`src/rtl/piso_tx_if.sv`:
```
// Handshake and serial-side bundle of the parallel-in/serial-out transmitter.
// master = word source / serial sink, slave = the transmitter.
interface piso_tx_if #(
   parameter int WIDTH = 8
);
   logic             load_valid;
   logic             load_ready;
   logic [WIDTH-1:0] par_in;
   logic             serial_out;
   logic             serial_valid;
   logic             frame_start;
   logic             busy;

   modport master (
      output load_valid, par_in,
      input  load_ready, serial_out, serial_valid, frame_start, busy
   );

   modport slave (
      input  load_valid, par_in,
      output load_ready, serial_out, serial_valid, frame_start, busy
   );
endinterface

```
`src/rtl/piso_tx.sv`:
```
// Parallel-in/serial-out transmitter: one bit per clock, frame_start on each word's
// first bit, and a one-word hold buffer so consecutive words stream without a gap.
//
//   state   | meaning
//   --------+-----------------------------------------------------------
//   S_IDLE  | nothing on the line, shifter empty, waiting for a word
//   S_SHIFT | a word is on the line, r_cnt = index of the bit now shown
module piso_tx #(
   parameter int WIDTH     = 8,
   parameter bit MSB_FIRST = 1'b1
) (
   input logic     clk,
   input logic     rst_n,
   piso_tx_if.slave bus
);

   localparam int CW = (WIDTH > 1) ? $clog2(WIDTH) : 1;

   typedef enum logic {
      S_IDLE,
      S_SHIFT
   } state_t;

   state_t           r_state;
   logic [WIDTH-1:0] r_shift;
   logic [CW-1:0]    r_cnt;
   logic [WIDTH-1:0] r_hold;
   logic             r_hold_full;
   logic             r_serial_out;
   logic             r_serial_valid;
   logic             r_frame_start;
   logic             r_busy;

   logic w_accept;
   logic w_last;

   function automatic logic first_bit(input logic [WIDTH-1:0] word);
      return MSB_FIRST ? word[WIDTH-1] : word[0];
   endfunction

   // Ready depends only on the hold register, never on load_valid.
   assign w_accept = bus.load_valid && !r_hold_full;
   assign w_last   = (r_cnt == CW'(WIDTH - 1));

   always_ff @(posedge clk or negedge rst_n) begin
      if (!rst_n) begin
         r_state        <= S_IDLE;
         r_shift        <= '0;
         r_cnt          <= '0;
         r_hold         <= '0;
         r_hold_full    <= 1'b0;
         r_serial_out   <= 1'b0;
         r_serial_valid <= 1'b0;
         r_frame_start  <= 1'b0;
         r_busy         <= 1'b0;
      end else begin
         case (r_state)
            S_IDLE: begin
               r_cnt <= '0;
               if (w_accept) begin
                  r_state        <= S_SHIFT;
                  r_shift        <= bus.par_in;
                  r_serial_out   <= first_bit(bus.par_in);
                  r_serial_valid <= 1'b1;
                  r_frame_start  <= 1'b1;
                  r_busy         <= 1'b1;
               end else begin
                  r_serial_out   <= 1'b0;
                  r_serial_valid <= 1'b0;
                  r_frame_start  <= 1'b0;
                  r_busy         <= 1'b0;
               end
            end

            S_SHIFT: begin
               if (w_last) begin
                  r_cnt <= '0;
                  // Frame boundary: held word first, then a same-cycle bypass, else go idle.
                  if (r_hold_full) begin
                     r_shift        <= r_hold;
                     r_serial_out   <= first_bit(r_hold);
                     r_serial_valid <= 1'b1;
                     r_frame_start  <= 1'b1;
                     r_hold_full    <= 1'b0;
                     r_busy         <= 1'b1;
                  end else if (w_accept) begin
                     r_shift        <= bus.par_in;
                     r_serial_out   <= first_bit(bus.par_in);
                     r_serial_valid <= 1'b1;
                     r_frame_start  <= 1'b1;
                     r_busy         <= 1'b1;
                  end else begin
                     r_state        <= S_IDLE;
                     r_serial_out   <= 1'b0;
                     r_serial_valid <= 1'b0;
                     r_frame_start  <= 1'b0;
                     r_busy         <= 1'b0;
                  end
               end else begin
                  r_cnt          <= r_cnt + CW'(1);
                  r_shift        <= MSB_FIRST ? {r_shift[WIDTH-2:0], 1'b0}
                                              : {1'b0, r_shift[WIDTH-1:1]};
                  r_serial_out   <= MSB_FIRST ? r_shift[WIDTH-2] : r_shift[1];
                  r_serial_valid <= 1'b1;
                  r_frame_start  <= 1'b0;
                  r_busy         <= 1'b1;
                  if (w_accept) begin
                     r_hold      <= bus.par_in;
                     r_hold_full <= 1'b1;
                  end
               end
            end

            default: r_state <= S_IDLE;
         endcase
      end
   end

   assign bus.load_ready   = !r_hold_full;
   assign bus.serial_out   = r_serial_out;
   assign bus.serial_valid = r_serial_valid;
   assign bus.frame_start  = r_frame_start;
   assign bus.busy         = r_busy;

endmodule

```
`src/flat_wrapper.sv`:
```
// flat-port wrapper written by rule: the top's interface ports become plain ports
module piso_tx_flat 
#(
   parameter int WIDTH     = 8,
   parameter bit MSB_FIRST = 1'b1
)
  (clk, rst_n, bus_load_valid, bus_par_in, bus_load_ready, bus_serial_out, bus_serial_valid, bus_frame_start, bus_busy);
  piso_tx_if #(.WIDTH(WIDTH)) bus_i ();
  input logic clk;
  input logic rst_n;
  input wire logic [$bits(bus_i.load_valid)-1:0] bus_load_valid;
  input wire logic [$bits(bus_i.par_in)-1:0] bus_par_in;
  output wire logic [$bits(bus_i.load_ready)-1:0] bus_load_ready;
  output wire logic [$bits(bus_i.serial_out)-1:0] bus_serial_out;
  output wire logic [$bits(bus_i.serial_valid)-1:0] bus_serial_valid;
  output wire logic [$bits(bus_i.frame_start)-1:0] bus_frame_start;
  output wire logic [$bits(bus_i.busy)-1:0] bus_busy;
  assign bus_i.load_valid = bus_load_valid;
  assign bus_i.par_in = bus_par_in;
  assign bus_load_ready = bus_i.load_ready;
  assign bus_serial_out = bus_i.serial_out;
  assign bus_serial_valid = bus_i.serial_valid;
  assign bus_frame_start = bus_i.frame_start;
  assign bus_busy = bus_i.busy;
  piso_tx #(.WIDTH(WIDTH), .MSB_FIRST(MSB_FIRST)) u_core (.clk(clk), .rst_n(rst_n), .bus(bus_i));
endmodule
```
`config.mk`:
```
export PLATFORM = ihp-sg13g2
export DESIGN_NAME = piso_tx_flat
export DESIGN_NICKNAME = d
export VERILOG_FILES = /design/src/rtl/piso_tx_if.sv /design/src/rtl/piso_tx.sv /design/src/flat_wrapper.sv
export SDC_FILE = /design/constraint.sdc
export NUM_CORES = 1
export LEC_CHECK = 0
export BUFFER_PORTS_ARGS = -buffer_cell sg13g2_buf_2
export CAP_MARGIN = 15
export CORE_MARGIN = 20
export CORE_UTILIZATION = 35
export CTS_CLUSTER_SIZE = 8
export DETAILED_ROUTE_END_ITERATION = 16
export PLACE_DENSITY_LB_ADDON = 0.3
export SYNTH_ARGS = -nofsm -noshare
export SYNTH_HDL_FRONTEND = slang
export SYNTH_SLANG_ARGS = --single-unit
```
`constraint.sdc`:
```
create_clock -name clk -period 1.1 [get_ports clk]
set_input_delay 0.33 -clock clk [delete_from_list [all_inputs] [get_ports clk]]
set_output_delay 0.33 -clock clk [all_outputs]
set_load 0.01 [all_outputs]
```
After elaboration in Yosys (flattened, before gate mapping) --
Cells that the tools add are included.
Word-level totals: register bits after elaboration 23, input port bits 11, output and inout bits 5, logic and storage cells 34
Operators by class: $add $sub $neg 1, equal/unequal tests 1, mux-type cells 18, bitwise gates (word level) 2, reductions and logical operators 5
Operators by type and width (count):
- 8-bit two-way mux | 3
- 8-bit one-hot mux with 2 select lines | 1
- 1-bit two-way mux | 9
- 1-bit one-hot mux with 2 select lines | 3
- 3-bit one-hot mux with 2 select lines | 1
- 3-bit by 1-bit adder with 3-bit output (second input constant) | 1
- 3-bit == test (second input constant) | 1
- 3-bit two-way mux | 1
- 3-bit AND reduction | 1
- 1-bit NOT | 2
- 2-bit AND reduction | 1
- 2-bit nonzero test | 1
- 1-bit logical AND | 1
- 1-bit zero test | 1

Longest topological paths before layout --
Gate-level depths: netlist of run 1.
word-level depth 6, mapped depth 5, gate-level depth less buffers 3

Worst setup path before layout of run 1 --
OpenSTA, ideal clock, no wires.
kind input -> register, start input port bus_load_valid, end register u_core.r_hold[7], setup time 0.122 ns, arrival 0.865 ns, data required time 0.978 ns, path slack 0.114 ns, stages on the path 4, path buffers 2, path through buf_2 > and4_1 > buf_8 > mux2_1
On the way: longest elaborated chain between the ends 2
Ends and longest elaborated chain:
- start, declared | line flat_wrapper.sv:11 | input wire logic [$bits(bus_i.load_valid)-1:0] bus_load_valid;
- 1-bit logical AND | line piso_tx.sv:42 | assign w_accept = bus.load_valid && !r_hold_full;
- 3-bit AND reduction (no source line)
- end signal, assigned | line piso_tx.sv:108 | r_hold <= bus.par_in;
- end, declared | line piso_tx.sv:27 | logic [WIDTH-1:0] r_hold;
No other way between the ends. A chain may end at the register's enable or synchronous reset.

==> results of run 1 <==
[cells in the final DEF (no fill, tap or decap), types with 2 or more instances in the layout]
cell type / Yosys / final
nor2b_1: 2 / 2
o21ai_1: 2 / 2
buf_4: 1 / 5
buf_8: 2 / 2
dfrbpq_1: 22 / 22
buf_1: 2 / 5
mux2_1: 33 / 33
a21oi_1: 2 / 2
buf_2: 1 / 18
nand3_1: 2 / 2
inv_1: 3 / 5
and2_1: 3 / 3
nand2_1: 3 / 3
[state kept, by name (all words and copies together), names as in the netlist]
register / count
u_core.bus.busy: 1
u_core.r_cnt: 3
u_core.r_shift: 7
u_core.bus.frame_start: 1
u_core.r_hold_full: 1
u_core.r_hold: 8
u_core.bus.serial_out: 1
[stage by stage]
stage	setup slack [ps]	cells	total power (W)	area [sq um]
after CTS	113	112	0.00301	2250
after detailed placement	77.6	105	0.00266	2160
after floorplan	114	86	0.00245	2000
final	125	112	0.00299	2250
after global placement	101	105	0.00264	2160
after global routing	61.7	112	0.00314	2250
[worst max-delay path, stage by stage (launching register included)]
cell and delay, ps:
dfrbpq_1 260, buf_2 190, mux2_1 190, mux2_1 120
mux2_1 110
[report_power, final]
group / internal (W) / switching (W)
Combinational: 0.000594 / 0.000325
Sequential: 0.00157 / 0.000145
Clock: 0.000173 / 0.000180
[worst max path at each step]
stage                        endpoint  depth (start not counted)  slack [ps]
detailed placement   u_core.r_hold[7]                          4          80
global placement     u_core.r_hold[6]                          4         100
floorplan            u_core.r_hold[7]                          4         110
CTS                 u_core.r_shift[3]                          4         110
global route        u_core.r_shift[3]                          4          60
finish              u_core.r_shift[2]                          4         130
[layout make-up]
| class | count | area share (%) |
|---|---|---|
| Timing Repair Buffer | 25 | 11.0 |
| Inverter | 3 | 0.727 |
| Multi-Input combinational cell | 55 | 36.6 |
| Sequential cell | 22 | 48.0 |
| Clock buffer | 5 | 3.23 |
| Clock inverter | 2 | 0.485 |
[routing by layer]
metal	vias to the layer above	track usage, %	wire [um]
Metal2	315	7.96	1580
Metal1	371	-	-
Metal3	0	6.12	1540
Metal4	0	0	0
Metal5	-	0	0
[cell families (layout without fill, tap and decap cells)]
logic type                after synthesis  in the layout
DFF                                    22             22
xor gates and xnor gates                2              2
and+or+nand+nor                        15             15
muxes                                  33             33
AOI/OAI and AO/OA                       5              5
buffers and inverters                   9             35
==> impl_metrics.ini, run 1 <==
[sta]
hold_viol = 0
fanout_violations = 0
setup_violations = 0
holdWs_ps = 308
finalCritPeriodShare_pct = 88.6
slew_headroom_pct = 90.4
finalSetupTns_ps = 0
fin_crit_ps = 975
tightest_slew_ps = 240
clock_skew_ps = 5.78
final-max-slew-violation-count = 0
rsz0062_at_grt = no
max_freq_mhz = 1030

[drt]
drt_iter0_markers = 35
via_per_inst = 6.13
finalWirelength_um = 3120
ant_nets = 0
drt_pass1_iterations = 3
routedWlPerCell_um = 27.9
vias = 686
drc = 0

[worst_setup_path]
startpoint_type = register
worstPathArrival_ps = 1050
startpoint = u_core.bus.busy
worst-r2r-setup-slack_ps = 130
cp_max_fo = 8
reg2reg_depth = 4
cp.required_ps = 1180
setup.worst_path.end_class = register
reg2reg_to = u_core.r_shift[2]
worst-setup-path-type = register to register
r2r-start = u_core.bus.busy

[floorplan]
dieArea_sq_mm = 0.0134
num_rows = 19
die_h_um = 116
core-area_sq_mm = 0.00541
initial_utilization_pct = 37.0
tap_cells = 0
die_w_um = 116
io_pins = 16

[synthesis]
ys_types = 21
synthTopCellsByArea = dfrbpq_1 (54%), mux2_1 (30%), buf_8 (2.4%)
synth_seq_cells = 22
netlist_area_sq_mm = 0.00200
synthMuxAreaShare_pct = 29.9
synthSimpleGateAreaFrac_pct = 7.16
syn_avg_cell_area_sq_um = 23.3
synth-main-ff-cell = dfrbpq_1
synth_compound_area_share_pct = 2.54
synth.cells.most_frequent = mux2_1 (33), dfrbpq_1 (22), and2_1 (3), inv_1 (3), nand2_1 (3)
synth-seq-area-share_pct = 53.9
synth.most_common_cell = mux2_1
yosys.area.top_type = dfrbpq_1
yosysWarnings = 1
synth_comb_area_leader = multiplexers
synth_top_area_share_pct = 53.9
synthXorXnorAreaFrac_pct = 1.45
syn_nets = 97
netlist_instances = 86

[worst_hold_path]
min_path_cells = 1
hp-start = u_core.r_cnt[0]
worstHoldEndpoint = u_core.r_cnt[0]
worstHoldPathType = register to register

[clocking]
clk_pin_slew_worst_paths_ps = 50
cts_setup_buffers = 0
htreeDepth = 2
root_buffer = buf_4
cts_resized = 0
clk_path_buf_depth = 2
numCtsBuffers = 5
ctsHoldBuffers = 0
clock_latency_ps = 190
cts_tree = done
cts_sinks = 22

[grt]
grt.total_usage_pct = 3.47
grt_pass1_wl_um = 4990
antenna_found_initial = 0
grt_max_degree = 9
gr-total-overflow = 0
grt_pass1_vias = 786

[final_layout]
nNetsFinal = 123
area_delta_synth_final_pct = 12.2
fillCellCount = 326
multi_input_area_sq_um = 822
fin_util_pct = 41.5
antennaDiodeCount = 0
drive_above_1_share_pct = 23.2
final-seq-area_sq_mm = 0.00108

[place]
hpwl_um = 2360
gp_congestion = 0.505
portBuffers = 15

[power]
peakVddDrop_uv = 9120
powerDensity_mw_per_mm2 = 1330
p_leak_nw = 212

[run_status]
outcome = finished clean

[job]
cap_violations = 0
Power figures use the tool's default switching activity.
==> inputs of run 2 (changes only) <==
--- a/config.mk
+++ b/config.mk
@@ -9,9 +9,11 @@
 export CAP_MARGIN = 15
 export CORE_MARGIN = 20
 export CORE_UTILIZATION = 35
+export CTS_CLUSTER_DIAMETER = 40
 export CTS_CLUSTER_SIZE = 8
 export DETAILED_ROUTE_END_ITERATION = 16
 export PLACE_DENSITY_LB_ADDON = 0.3
+export SETUP_SLACK_MARGIN = 0.15
 export SYNTH_ARGS = -nofsm -noshare
 export SYNTH_HDL_FRONTEND = slang
 export SYNTH_SLANG_ARGS = --single-unit
==> impl_metrics.ini, run 2 (synthesis results as in run 1) <==
[sta]
final-max-slew-violation-count = 0
clock_skew_ps = 5.40
tightest_slew_ps = 226
fanout_violations = 0
max_freq_mhz = 1110
fin_crit_ps = 902
slew_headroom_pct = 91.0
holdWs_ps = 281
finalCritPeriodShare_pct = 82.0
rsz0062_at_grt = yes
finalSetupTns_ps = 0
hold_viol = 0
setup_violations = 0

[worst_setup_path]
cp_max_fo = 4
reg2reg_depth = 4
startpoint = u_core.bus.busy
r2r-start = u_core.bus.busy
worstPathArrival_ps = 980
setup.worst_path.end_class = register
worst-setup-path-type = register to register
startpoint_type = register
cp.required_ps = 1180

[drt]
routedWlPerCell_um = 26.7
drt_pass1_iterations = 3
ant_nets = 0
finalWirelength_um = 3210
drc = 0
via_per_inst = 5.93
drt_iter0_markers = 20
vias = 712

[run_status]
outcome = finished clean

[clocking]
clk_path_buf_depth = 2
cts_tree = done
cts_sinks = 22
ctsHoldBuffers = 0
numCtsBuffers = 5
clk_pin_slew_worst_paths_ps = 50
root_buffer = buf_4
htreeDepth = 2
clock_latency_ps = 190

[floorplan]
io_pins = 16
die_w_um = 116
tap_cells = 0
die_h_um = 116
dieArea_sq_mm = 0.0134
core-area_sq_mm = 0.00541
initial_utilization_pct = 37.0
num_rows = 19

[grt]
grt_max_degree = 9
grt.total_usage_pct = 3.62
grt_pass1_vias = 821
antenna_found_initial = 0
gr-total-overflow = 0
grt_pass1_wl_um = 5260

[final_layout]
fillCellCount = 324
drive_above_1_share_pct = 25.8
largest_register_ffs = 8
antennaDiodeCount = 0
final_cell_mix = mux2_1 (33), buf_2 (18), dfrbpq_1 (18)
area_delta_synth_final_pct = 15.9
layout_commonest_cell = mux2_1
multi_input_area_sq_um = 822
final-seq-area_sq_mm = 0.00109
top_register = u_core.r_hold
nNetsFinal = 131
reg_top3 = u_core.r_hold: 8 flops, u_core.r_shift: 7 flops, u_core.r_cnt: 3 flops

[job]
cap_violations = 0

[place]
portBuffers = 15
hpwl_um = 2420
gp_congestion = 0.507

[worst_hold_path]
min_path_cells = 1
worstHoldPathType = register to register
hp-start = u_core.r_cnt[0]

[power]
p_leak_nw = 207
powerDensity_mw_per_mm2 = 1310
peakVddDrop_uv = 5180
-- run 2: final timing paths --
kind	end	slack, ps
max	u_core.r_hold[0]	200
min in group asynchronous	u_core.r_cnt[1]	340
min	u_core.r_cnt[0]	280
max in group asynchronous	u_core.r_shift[2]	460
min reg2reg	u_core.r_cnt[0]	280
max reg2reg	u_core.r_hold[0]	200
-- run 2: report_power, final --
| part | switching, W | internal (W) |
|---|---|---|
| clock network | 0.000175 | 0.000173 |
| logic | 0.000342 | 0.000621 |
| registers | 0.000144 | 0.00158 |
-- run 2: layer usage --
layer / global-route usage (%) / routed length [um] / vias up
Metal1: - / - / 390
Metal2: 7.96 / 1650 / 322
Metal3: 6.64 / 1550 / 0
Metal4: 0 / 0 / 0
Metal5: 0 / 0 / -
-- run 2: timing repair --
item | CTS | global route
setup buffers | 2 | 3
pin swaps | 0 | 1
setup endpoints to repair | 5 | 9
resized for setup | 3 | 5
-- run 2: cell type report --
class,instances,area share (%)
flip-flops and latches,22,46.8
inverters,3,0.704
clock buffers,5,3.13
multi-input cells,55,35.4
repair buffers,33,13.5
clock inverters,2,0.469
-- run 2: worst max-delay path, stage by stage, from the launching register on --
cell and delay [ps]:
dfrbpq_2 210, buf_1 110, and4_1 170, buf_1 120, mux2_1 180
-- run 2: per-stage QoR --
stage | instances | setup slack (ps) | util [%] | instance area (sq um) | power, W
finish | 120 | 198 | 42.8 | 2320 | 0.00304
global route | 120 | 148 | 42.8 | 2320 | 0.00322
CTS | 117 | 166 | 42.0 | 2270 | 0.00302
detailed placement | 108 | 65.2 | 40.0 | 2170 | 0.00266
global placement | 108 | 60.7 | 40.0 | 2170 | 0.00264
floorplan | 86 | 161 | - | 2010 | 0.00245
==> inputs of run 3 (changes only) <==
==> constraint.sdc (replaced) <==
create_clock -name clk -period 0.81 [get_ports clk]
set_input_delay 0.243 -clock clk [delete_from_list [all_inputs] [get_ports clk]]
set_output_delay 0.243 -clock clk [all_outputs]
set_load 0.01 [all_outputs]
==> impl_metrics.ini, run 3 (synthesis results as in run 1) <==
[run_status]
outcome = finished, violations left
failed_checks = setup timing

[final_layout]
antennaDiodeCount = 0
fin_util_pct = 51.5
area_delta_synth_final_pct = 39.3
finalInstanceArea_sq_mm = 0.00279
top_register = u_core.r_hold
final_cell_mix = mux2_1 (33), buf_1 (19), buf_2 (17), dfrbpq_1 (17), buf_8 (16)
layout_commonest_cell = mux2_1
largest_register_ffs = 8
nNetsFinal = 151
reg_top3 = u_core.r_hold: 8 flops, u_core.r_shift: 7 flops, u_core.r_cnt: 3 flops
drive_above_1_share_pct = 35.5

[worst_hold_path]
hp-start = bus_par_in[6]
worstHoldPathType = input pin to register

[sta]
tightest_slew_ps = 140
fanout_violations = 0
final-max-slew-violation-count = 0
clock_skew_ps = 7.54
fin_ws_ps = -55.7
finalCritPeriodShare_pct = 107
finalSetupTns_ps = -685
holdWs_ps = 249
setup_violations = 18
slew_headroom_pct = 94.4
hold_viol = 0
rsz0062_at_grt = yes
fin_crit_ps = 866
max_freq_mhz = 1160

[drt]
finalWirelength_um = 3470
drc = 0
drt_iter0_markers = 55
via_per_inst = 5.35
vias = 755
ant_nets = 0
drt_pass1_iterations = 4
routedWlPerCell_um = 24.6

[clocking]
clk_pin_slew_worst_paths_ps = 40
clock_latency_ps = 190
ctsHoldBuffers = 0
clk_path_buf_depth = 2
root_buffer = buf_4
htreeDepth = 2
cts_sinks = 22
numCtsBuffers = 5
cts_tree = done

[floorplan]
dieArea_sq_mm = 0.0134
die_w_um = 116
io_pins = 16
num_rows = 19
initial_utilization_pct = 37.0
core-area_sq_mm = 0.00541
die_h_um = 116
tap_cells = 0

[grt]
antenna_found_initial = 0
grt_max_degree = 9
grt_pass1_wl_um = 5570
grt.total_usage_pct = 3.88
gr-total-overflow = 0
grt_pass1_vias = 838

[job]
cap_violations = 0

[worst_setup_path]
setup.worst_path.end_class = register
worst-setup-path-type = register to register
startpoint = u_core.bus.busy
startpoint_type = register
reg2reg_to = u_core.r_shift[5]
worstPathArrival_ps = 940
worst-r2r-setup-slack_ps = -60
cp.required_ps = 880
reg2reg_depth = 5
cp_max_fo = 5
crit_end = u_core.r_shift[5]
r2r-start = u_core.bus.busy

[power]
peakVddDrop_uv = 21600
power_w = 0.00476
powerDensity_mw_per_mm2 = 1710
p_leak_nw = 187

[place]
portBuffers = 15
gp_congestion = 0.488
placed_cell_area_sq_mm = 0.00236
hpwl_um = 2570
## run 3: what timing repair did
item | in CTS | in global routing
setup buffers | 6 | 3
setup endpoints to repair | 25 | 25
gates resized for setup | 19 | 14
pin swaps | 3 | 6
## run 3: final cells by class
| class | count | area, sq um |
|---|---|---|
| Multi-Input combinational cell | 55 | 836 |
| Clock inverter | 2 | 10.9 |
| Sequential cell | 22 | 1090 |
| Inverter | 3 | 21.8 |
| Clock buffer | 6 | 79.8 |
| Fill cell | 305 | 2620 |
| Timing Repair Buffer | 53 | 753 |
## run 3: worst min-delay path by stage
stage               cells after the start           endpoint  slack [ps]
detailed placement                      1   u_core.r_hold[0]         310
global placement                        2  u_core.r_shift[0]         300
finish                                  2   u_core.r_hold[6]         250
global route                            2   u_core.r_hold[7]         240
floorplan                               1    u_core.r_cnt[0]         250
CTS                                     2   u_core.r_hold[7]         240
## run 3: report_power, final
group          internal, W  switching, W
logic              0.00132      0.000610
registers          0.00216      0.000172
clock network     0.000249      0.000247
total              0.00373       0.00103
## run 3: metal layers
layer | wire [um] | vias up | share of wire (%) | global-route usage (%)
Metal5 | 0 | - | 0 | 0
Metal3 | 1470 | 9 | 42 | 6.01
Metal4 | 65 | 0 | 1.9 | 0
Metal1 | - | 430 | - | -
Metal2 | 1930 | 316 | 56 | 10.0
## run 3: per-stage QoR
stage | std cells | setup slack, ps
after floorplan | 86 | 4.82
after global placement | 124 | -81.5
after detailed placement | 124 | -124
after CTS | 138 | -55.2
after global routing | 141 | -84.3
final | 141 | -55.7
## run 3: worst max-delay path, cell delays in order (launching register included)
cell and delay, ps:
dfrbpq_2 210, buf_8 90, buf_8 70, mux2_1 150, mux2_1 120, mux2_1 110
